File: src/rtl/sdp_be_port_arbiter.sv
// sdp_be_port_arbiter: shares one SDP byte-enable BRAM among NREQ
// requesters with independent round-robin write and read arbiters.
module sdp_be_port_arbiter #(
  parameter int NREQ      = 2,
  parameter int NBYTES    = 4,
  parameter int BYTEWIDTH = 8,
  parameter int WABITS    = 10,
  parameter int RABITS    = 10,
  parameter int WDBITS    = 32,
  parameter int RDBITS    = 32
) (
  input  logic                     clk,
  input  logic                     rst_n,
  input  logic [NREQ-1:0]          wr_req,
  input  logic [NREQ*WABITS-1:0]   wr_addr,
  input  logic [NREQ*WDBITS-1:0]   wr_data,
  input  logic [NREQ*NBYTES-1:0]   wr_be,
  output logic [NREQ-1:0]          wr_gnt,
  input  logic [NREQ-1:0]          rd_req,
  input  logic [NREQ*RABITS-1:0]   rd_addr,
  output logic [NREQ-1:0]          rd_gnt,
  output logic [NREQ-1:0]          rd_vld,
  output logic [RDBITS-1:0]        rd_data,
  output logic                     ram_we,
  output logic [NBYTES-1:0]        ram_be,
  output logic [WABITS-1:0]        ram_wa,
  output logic [WDBITS-1:0]        ram_wd,
  output logic [RABITS-1:0]        ram_ra,
  input  logic [RDBITS-1:0]        ram_rd
);

  localparam int IW = (NREQ > 1) ? $clog2(NREQ) : 1;
  localparam int LW = NBYTES * BYTEWIDTH;

  logic [WABITS-1:0] wa_arr [NREQ];
  logic [LW-1:0]     wd_arr [NREQ];
  logic [NBYTES-1:0] be_arr [NREQ];
  logic [RABITS-1:0] ra_arr [NREQ];

  for (genvar g = 0; g < NREQ; g++) begin : g_unpack
    assign wa_arr[g] = wr_addr[g*WABITS +: WABITS];
    assign wd_arr[g] = wr_data[g*WDBITS +: WDBITS];
    assign be_arr[g] = wr_be[g*NBYTES +: NBYTES];
    assign ra_arr[g] = rd_addr[g*RABITS +: RABITS];
  end

  // First set request at or above ptr, wrapping; returns {hit, index}.
  function automatic logic [IW:0] rr_pick(
    input logic [NREQ-1:0] req,
    input logic [IW-1:0]   ptr
  );
    logic [IW:0]   r;
    logic [IW-1:0] ji;
    int            j;
    r = '0;
    for (int k = NREQ - 1; k >= 0; k--) begin
      j = int'(ptr) + k;
      if (j >= NREQ) j = j - NREQ;
      ji = IW'(j);
      if (req[ji]) r = {1'b1, ji};
    end
    return r;
  endfunction

  function automatic logic [IW-1:0] rr_next(
    input logic [IW-1:0] w
  );
    return (w == IW'(NREQ - 1)) ? '0 : w + 1'b1;
  endfunction

  logic [IW-1:0] wr_ptr;
  logic [IW-1:0] rd_ptr;
  logic [IW:0]   wr_pick;
  logic [IW:0]   rd_pick;
  logic          wr_hit;
  logic          rd_hit;
  logic [IW-1:0] wr_win;
  logic [IW-1:0] rd_win;
  logic          wr_act;
  logic          hazard;
  logic          rd_go;
  logic [NREQ-1:0] rd_tag;

  // Arbitration: write first, then read candidate stalled on
  // a same-address write that will actually hit the RAM.
  always_comb begin
    wr_pick = rr_pick(wr_req, wr_ptr);
    rd_pick = rr_pick(rd_req, rd_ptr);
    wr_hit  = wr_pick[IW];
    wr_win  = wr_pick[IW-1:0];
    rd_hit  = rd_pick[IW];
    rd_win  = rd_pick[IW-1:0];
    wr_act  = wr_hit && (|be_arr[wr_win]);
    hazard  = wr_act &&
              (ra_arr[rd_win] == wa_arr[wr_win]);
    rd_go   = rd_hit && !hazard;
    wr_gnt  = '0;
    rd_gnt  = '0;
    if (wr_hit) wr_gnt[wr_win] = 1'b1;
    if (rd_go)  rd_gnt[rd_win] = 1'b1;
  end

  // Write port: register winner's fields, advance pointer.
  always_ff @(posedge clk or negedge rst_n) begin
    if (!rst_n) begin
      wr_ptr <= '0;
      ram_we <= 1'b0;
      ram_be <= '0;
      ram_wa <= '0;
      ram_wd <= '0;
    end else begin
      ram_we <= wr_act;
      if (wr_hit) begin
        wr_ptr <= rr_next(wr_win);
        ram_be <= be_arr[wr_win];
        ram_wa <= wa_arr[wr_win];
        ram_wd <= wd_arr[wr_win];
      end
    end
  end

  // Read port: register address, carry one-hot tag two stages.
  always_ff @(posedge clk or negedge rst_n) begin
    if (!rst_n) begin
      rd_ptr <= '0;
      ram_ra <= '0;
      rd_tag <= '0;
      rd_vld <= '0;
    end else begin
      rd_tag <= rd_gnt;
      rd_vld <= rd_tag;
      if (rd_go) begin
        rd_ptr <= rr_next(rd_win);
        ram_ra <= ra_arr[rd_win];
      end
    end
  end

  // RAM data passes through only while a tagged read is valid.
  always_comb begin
    rd_data = (|rd_vld) ? ram_rd : '0;
  end

endmodule
File: config.mk
export PLATFORM = ihp-sg13g2
export DESIGN_NAME = sdp_be_port_arbiter
export DESIGN_NICKNAME = d
export VERILOG_FILES = /design/src/rtl/sdp_be_port_arbiter.sv
export SDC_FILE = /design/constraint.sdc
export NUM_CORES = 1
export LEC_CHECK = 0
export BUFFER_PORTS_ARGS = -buffer_cell sg13g2_buf_4
export CORE_MARGIN = 30
export CORE_UTILIZATION = 41
export CTS_CLUSTER_SIZE = 8
export DETAILED_ROUTE_END_ITERATION = 10
export HOLD_SLACK_MARGIN = 0.02
export PLACE_DENSITY_LB_ADDON = 0.25
export SLEW_MARGIN = 10
export SYNTH_ARGS = -nofsm -noshare
export SYNTH_HDL_FRONTEND = slang
export SYNTH_SLANG_ARGS = --single-unit
File: constraint.sdc
create_clock -name clk -period 1.4 [get_ports clk]
set_input_delay 0 -clock clk [delete_from_list [all_inputs] [get_ports clk]]
set_output_delay 0 -clock clk [all_outputs]
set_load 0.01 [all_outputs]
==> results.sh, run 1 <==
export IMPL_ir_drop_mv=10.29
export IMPL_area_growth_pct=97.31
export IMPL_n_tap_cell=0
export IMPL_holdPathEnd="wr_ptr"
export IMPL_endpoint_kind="output pin"
export IMPL_syn_instance_count=401
export IMPL_initial_core_util_pct=41.50
export IMPL_r2r_end="ram_ra[7]"
export IMPL_h_tree_depth=4
export IMPL_numPortBuffers=244
export IMPL_drv_fanout=1
export IMPL_slew_viol_final=0
export IMPL_wl_metal2_mm=16.17
export IMPL_synthesis_nets=551
export IMPL_finClkSkew_ns=0.003152
export IMPL_worstPathArrival_ns=1.80
export IMPL_cp_data_required_time_ns=1.40
export IMPL_antenna_found_initial=0
export IMPL_hpwl_mm=21.15
export IMPL_cp_max_fo=6
export IMPL_finalWorstSetupSlack_ns=-0.4038
export IMPL_grt_overflow_total=0
export IMPL_via_per_inst=6.085
export IMPL_synth_seq_cells=63
export IMPL_worst_pin_slew_ns=0.2920
export IMPL_drt_iter0_markers=407
export IMPL_routed_wl_metal4_mm=2.619
export IMPL_num_vias=5239
export IMPL_gp_congestion=0.6160
export IMPL_syn_avg_cell_area_um2=16.17
export IMPL_yosysUniqueCellTypes=31
export IMPL_status="finished, violations left"
export IMPL_setup_viol=16
export IMPL_rsz0062_at_grt="true"
export IMPL_violations="max-fanout violations, negative setup slack"
export IMPL_p_per_area_mw_per_mm2=450.6
export IMPL_wl_mm=29.68
export IMPL_design_area_mm2=0.01280
export IMPL_timing_hold_ws_ns=0.04447
export IMPL_slew_headroom_pct=88.35
export IMPL_worstHoldStart="wr_req[0]"
export IMPL_crit_path_start_kind="flop"
export IMPL_yosys_warnings=1
export IMPL_ant_nets=0
export IMPL_coreArea_mm2=0.01563
export IMPL_cap_violations=0
export IMPL_drcViolationCount=0
export IMPL_rows=33
export IMPL_n_antenna_cell=0
export IMPL_critPathKind="flop to output pin"
export IMPL_clock_latency_ns=0.33
export IMPL_path_clk_slew_ns=0.03
export IMPL_grt_pass1_wl_mm=41.62
export IMPL_ios=245
export IMPL_wl_per_cell_um=34.47
export IMPL_track_usage_pct=11.21
export IMPL_dr_pass1_iters=5
export IMPL_die_area_mm2=0.03451
export IMPL_worst_r2r_startpoint="rd_ptr"
export IMPL_period_share_pct=128.8
export IMPL_r2r_cells=10
export IMPL_ys_seq_area_share_pct=47.60
export IMPL_clock_path_buffers=2
export IMPL_grt_max_degree=17
export IMPL_ctsRootBufferMaster="buf_4"
export IMPL_drive_gt1_share_pct=36.12
export IMPL_regToRegSetupSlack_ns=-0.31
export IMPL_p_leak_nw=337.2
export IMPL_metal3WireLength_mm=10.82
export IMPL_final_util_pct=81.88
export IMPL_cts_made_buffers=17
export IMPL_hold_viol_final=0
export IMPL_cts_sinks=63
export IMPL_min_period_ns=1.804
export IMPL_max_freq_ghz=0.5544
export IMPL_hp_class="input pin to flop"
export IMPL_synth_area_mm2=0.006485
export IMPL_nets=1012
export IMPL_die_h_um=185.8
export IMPL_min_path_cells=4
export IMPL_dpl_instance_area_mm2=0.01068
export IMPL_cts_tree="done"
export IMPL_fp_dieW_um=185.8
export IMPL_grt_pass1_vias=5192
==> how the worst max path moves through the flow <==
stage          startpoint        end  slack [ns]
2_1_floorplan      rd_ptr  ram_ra[0]        0.02
3_3_place_gp       rd_ptr  ram_ra[8]        -0.1
3_5_place_dp       wr_ptr  ram_ra[3]       -0.14
4_1_cts            rd_ptr  rd_gnt[1]       -0.32
5_1_grt            rd_ptr  rd_gnt[0]       -0.53
6_report           rd_ptr  rd_gnt[0]       -0.40
==> cell type report <==
type / instances / area [um2]
clock inverters: 1 / 5.443
inverters: 14 / 78.02
repair buffers: 471 / 6125
flip-flops and latches: 63 / 3090
clock buffers: 17 / 391.9
multi-input cells: 295 / 3104
fillers: 539 / 2832
==> per-layer routing <==
layer   vias to the layer above  global-route usage (%)  part of all wire, %
Metal5                        -                       0                 0.25
Metal2                     2464                   31.12                   54
Metal1                     2406                       -                    -
Metal3                      357                   14.37                   36
Metal4                       12                   1.415                  8.8
==> cell usage after synthesis (all sizes together) <==
| master | n | area (um2) |
|---|---|---|
| nand2 | 86 | 627.8 |
| or3 | 1 | 12.70 |
| or2 | 2 | 18.14 |
| and2 | 1 | 9.072 |
| nor2 | 8 | 61.69 |
| buf | 29 | 299.4 |
| and3 | 10 | 127.0 |
| nor3 | 2 | 18.14 |
| nor4 | 9 | 97.98 |
| a21oi | 10 | 90.72 |
| nand3 | 21 | 190.5 |
| or4 | 1 | 14.52 |
| inv | 14 | 78.02 |
| o21ai | 23 | 208.7 |
| a221oi | 20 | 290.3 |
| mux2 | 28 | 508.0 |
| a22oi | 33 | 358.0 |
| a21o | 1 | 12.70 |
| dfrbpq | 63 | 3086 |
| nor2b | 34 | 315.7 |
| nand4 | 2 | 21.77 |
| nand2b | 2 | 23.59 |
| nand3b | 1 | 12.70 |
==> flip-flops by register name, summed over array words and instances (netlist names) <==
register and flops:
ram_wa 10, ram_be 4, rd_ptr 1, ram_wd 32, rd_tag 2, wr_ptr 1
rd_vld 2, ram_ra 10, ram_we 1
==> cell families after synthesis <==
| logic type | Yosys count | share of synthesized area, % |
|---|---|---|
| flip-flops | 63 | 47.60 |
| buffers and inverters | 43 | 5.821 |
| multiplexers | 28 | 7.836 |
| AND/OR/NAND/NOR | 180 | 23.93 |
| AO/OA/AOI/OAI | 87 | 14.81 |
==> through the flow <==
stage                     setup slack (ns)  std cells  total power, mW  TNS, ns
after floorplan                    0.01871        401            3.233        0
after global placement            -0.09854        734            4.071  -0.9307
after global routing               -0.5258        861            5.959   -6.299
final                              -0.4038        861            5.765   -4.554
after CTS                          -0.3179        858            5.690   -3.017
after detailed placement           -0.1401        734            4.097   -1.696
==> what timing repair did <==
action                                  in CTS  in global routing
endpoints found under the setup margin      17                 37
hold endpoints to repair                    42                  0
pin swaps                                   19                 12
gates resized for setup                     22                 13
setup buffers                               33                  6
hold buffers                                75                  0
gates cloned                                 0                  0
==> layout by cell type, fill, tap and decap left out, types with 2 or more instances in the layout <==
master	netlist	layout
nor4_2	0	5
and3_1	10	10
o21ai_1	23	23
buf_4	5	251
buf_8	3	25
buf_1	19	121
nand2_1	85	84
dfrbpq_2	0	2
a21oi_1	10	8
nor2b_1	32	32
nand3_1	21	21
nor4_1	9	4
a21oi_2	0	2
a221oi_1	20	20
mux2_1	28	28
dfrbpq_1	63	61
nor2_1	7	5
nand4_1	2	2
a22oi_1	33	33
nand2_2	1	2
inv_1	13	14
dlygate4sd3_1	0	75
or2_1	2	2
nor2_2	1	3
buf_2	2	15
nor2b_2	2	2
==> where the power goes <==
group	total (mW)	internal, mW	switching (mW)
combinational	1.62	0.943	0.673
sequential	2.76	2.67	0.0901
clock	1.38	0.861	0.524
total	5.77	4.48	1.29
==> worst max-delay path: stages (launching register included) <==
cell and delay [ns]:
dfrbpq_2 0.20, nand2b_2 0.15, nand2_2 0.11, buf_2 0.11, a221oi_1 0.12, buf_1 0.11
nor4_2 0.12, nand4_1 0.18, o21ai_1 0.19, nor2_2 0.08, buf_4 0.09
Note: power is estimated with default switching activity, not from simulation.
==> inputs of run 2 (changes only) <==
- PLACE_DENSITY: not set -> 0.78
- PLACE_DENSITY_LB_ADDON: 0.25 -> not set
- RECOVER_POWER: not set -> 100
==> run 2 against run 1 <==
Effect of this change: the run still ends with max-fanout violations, negative setup slack unresolved; critical path depth increased by 1; power decreased by 0.72%; clock power about the same; maximum frequency about the same; sequential power about the same; worst hold slack improved by 0.0037 ns; highest routed layer is now Metal4.
==> results.sh, run 2 (synthesized netlist as in run 1, its figures left out) <==
export IMPL_area_growth_pct=95.47
export IMPL_max_freq_ghz=0.5541
export IMPL_clock_latency_ns=0.33
export IMPL_final_cell_mix="198 x buf_1, 189 x buf_4, 81 x nand2_1"
export IMPL_final_common_cell="buf_1"
export IMPL_grt_busiest_layer="Metal2"
export IMPL_path_cells="nand2b_2, buf_8, buf_1, a21oi_1, a221oi_1, buf_1, nor4_1, nand4_1, o21ai_1, nor2_2, buf_4"
export IMPL_timing_hold_ws_ns=0.04816
export IMPL_dr_pass1_iters=5
export IMPL_cts_made_buffers=17
export IMPL_initial_core_util_pct=41.50
export IMPL_hpwl_mm=22.18
export IMPL_nets=1045
export IMPL_wl_mm=32.82
export IMPL_hold_viol_final=0
export IMPL_finClkSkew_ns=0.007269
export IMPL_rsz0062_at_grt="true"
export IMPL_multi_input_area_mm2=0.003088
export IMPL_endpoint_kind="output pin"
export IMPL_holdPathEnd="ram_wa[6]"
export IMPL_gp_congestion=0.6132
export IMPL_cts_sinks=63
export IMPL_path_clk_slew_ns=0.03
export IMPL_metal2_usage_pct=31.85
export IMPL_crit_slowest_cell="dfrbpq_2"
export IMPL_regToRegSetupSlack_ns=-0.31
export IMPL_fp_dieW_um=185.8
export IMPL_top_regs="ram_wd: 32 flops, ram_ra: 10 flops, ram_wa: 10 flops"
export IMPL_numPortBuffers=244
export IMPL_final_util_pct=81.11
export IMPL_worstPathArrival_ns=1.80
export IMPL_die_area_mm2=0.03451
export IMPL_slew_headroom_pct=89.51
export IMPL_period_share_pct=128.9
export IMPL_r2r_end="ram_wa[5]"
export IMPL_top_register="ram_wd"
export IMPL_min_path_cells=5
export IMPL_violations="max-fanout violations, negative setup slack"
export IMPL_hp_class="input pin to flop"
export IMPL_grtUsagemetal4_pct=0.4543
export IMPL_cp_max_fo=4
export IMPL_ant_nets=0
export IMPL_h_tree_depth=4
export IMPL_r2r_cells=19
export IMPL_cts_tree="done"
export IMPL_grt_overflow_total=0
export IMPL_die_h_um=185.8
export IMPL_finalWorstSetupSlack_ns=-0.4046
export IMPL_crit_path_start_kind="flop"
export IMPL_wl_per_cell_um=36.71
export IMPL_regArea_mm2=0.003088
export IMPL_n_antenna_cell=0
export IMPL_p_per_area_mw_per_mm2=451.6
export IMPL_drv_fanout=1
export IMPL_drive_gt1_share_pct=29.19
export IMPL_clock_path_buffers=2
export IMPL_path_buf_inv=4
export IMPL_crit_path_frequent_cell="buf_1"
export IMPL_grt_max_degree=17
export IMPL_grt_pass1_vias=5225
export IMPL_num_vias=5434
export IMPL_metal3_usage_pct=17.44
export IMPL_status="finished, violations left"
export IMPL_track_usage_pct=12.02
export IMPL_worst_pin_slew_ns=0.2629
export IMPL_ios=245
export IMPL_worstHoldStart="wr_addr[6]"
export IMPL_worst_r2r_startpoint="wr_ptr"
export IMPL_cp_data_required_time_ns=1.40
export IMPL_cap_violations=0
export IMPL_cp_top_family="simple AND/OR/NAND/NOR gates"
export IMPL_cp_slowest_stage_delay_ns=0.20
export IMPL_critPathKind="flop to output pin"
export IMPL_min_period_ns=1.805
export IMPL_largest_reg_flops=32
export IMPL_n_tap_cell=0
export IMPL_rows=33
export IMPL_drcViolationCount=0
export IMPL_antenna_found_initial=0
export IMPL_ir_drop_mv=8.805
export IMPL_setup_viol=16
export IMPL_coreArea_mm2=0.01563
export IMPL_drt_iter0_markers=452
export IMPL_slew_viol_final=0
export IMPL_ctsRootBufferMaster="buf_4"
export IMPL_grt_pass1_wl_mm=44.43
export IMPL_via_per_inst=6.078
export IMPL_n_fill_cell=555
export IMPL_p_leak_nw=336.0
run 2: cell types whose count changed in the layout (fill, tap and decap cells not counted), sizes merged:
cell | previous run | this run
buf | 413 | 440
dlygate4sd2 | 0 | 2
dlygate4sd3 | 75 | 79
run 2: final cells by class:
cell class,count,area share (%)
clock inverters,1,0.04294
clock buffers,17,3.092
flip-flops and latches,63,24.36
multi-input cells,295,24.36
repair buffers,504,47.52
inverters,14,0.6155
run 2: per-layer routing:
metal | wire length (um) | part of all wire, %
Metal5 | 0 | 0
Metal4 | 2422 | 7.4
Metal3 | 13490 | 41
Metal2 | 16910 | 52
run 2: worst reg2reg max path, stage delays in order, from the launching register on:
cell and delay, ns:
dfrbpq_2 0.20, nand2b_2 0.11, buf_8 0.08, buf_16 0.07
buf_8 0.06, nand3_1 0.09, buf_1 0.09, buf_1 0.06
buf_1 0.06, buf_1 0.07, buf_2 0.08, buf_2 0.07
buf_2 0.07, buf_1 0.07, buf_2 0.08, buf_2 0.08
buf_8 0.07, buf_8 0.07, nand2_2 0.03, mux2_1 0.09
run 2: power breakdown:
part | switching, mW | internal [mW]
Combinational | 0.719 | 0.851
Sequential | 0.0855 | 2.67
Clock | 0.535 | 0.861
Total | 1.34 | 4.38
run 2: metrics by stage:
stage | setup WS [ns] | instances | area, um2 | TNS (ns) | power, mW
6_report | -0.4046 | 894 | 12680 | -4.327 | 5.724
3_3_place_gp | -0.1497 | 739 | 10740 | -1.766 | 4.091
3_5_place_dp | -0.2006 | 739 | 10740 | -2.423 | 4.122
2_1_floorplan | 0.01871 | 401 | 6485 | 0 | 3.233
5_1_grt | -0.4775 | 894 | 12680 | -5.898 | 5.910
4_1_cts | -0.3339 | 886 | 12890 | -3.729 | 5.718
run 2: worst max path at each step:
| stage | from | endpoint | slack, ns | cells after the start |
|---|---|---|---|---|
| 2_1_floorplan | rd_ptr | ram_ra[0] | 0.02 | 9 |
| 3_3_place_gp | wr_ptr | ram_ra[8] | -0.15 | 10 |
| 3_5_place_dp | rd_ptr | ram_ra[3] | -0.20 | 9 |
| 4_1_cts | wr_ptr | rd_gnt[1] | -0.33 | 12 |
| 5_1_grt | wr_ptr | rd_gnt[0] | -0.48 | 12 |
| 6_report | wr_ptr | rd_gnt[0] | -0.40 | 11 |
run 2: what timing repair did:
action	in CTS	in global routing
pin swaps	16	18
gates resized for setup	16	28
hold endpoints to repair	46	0
hold buffers	79	0
endpoints found under the setup margin	24	28
setup buffers	52	30
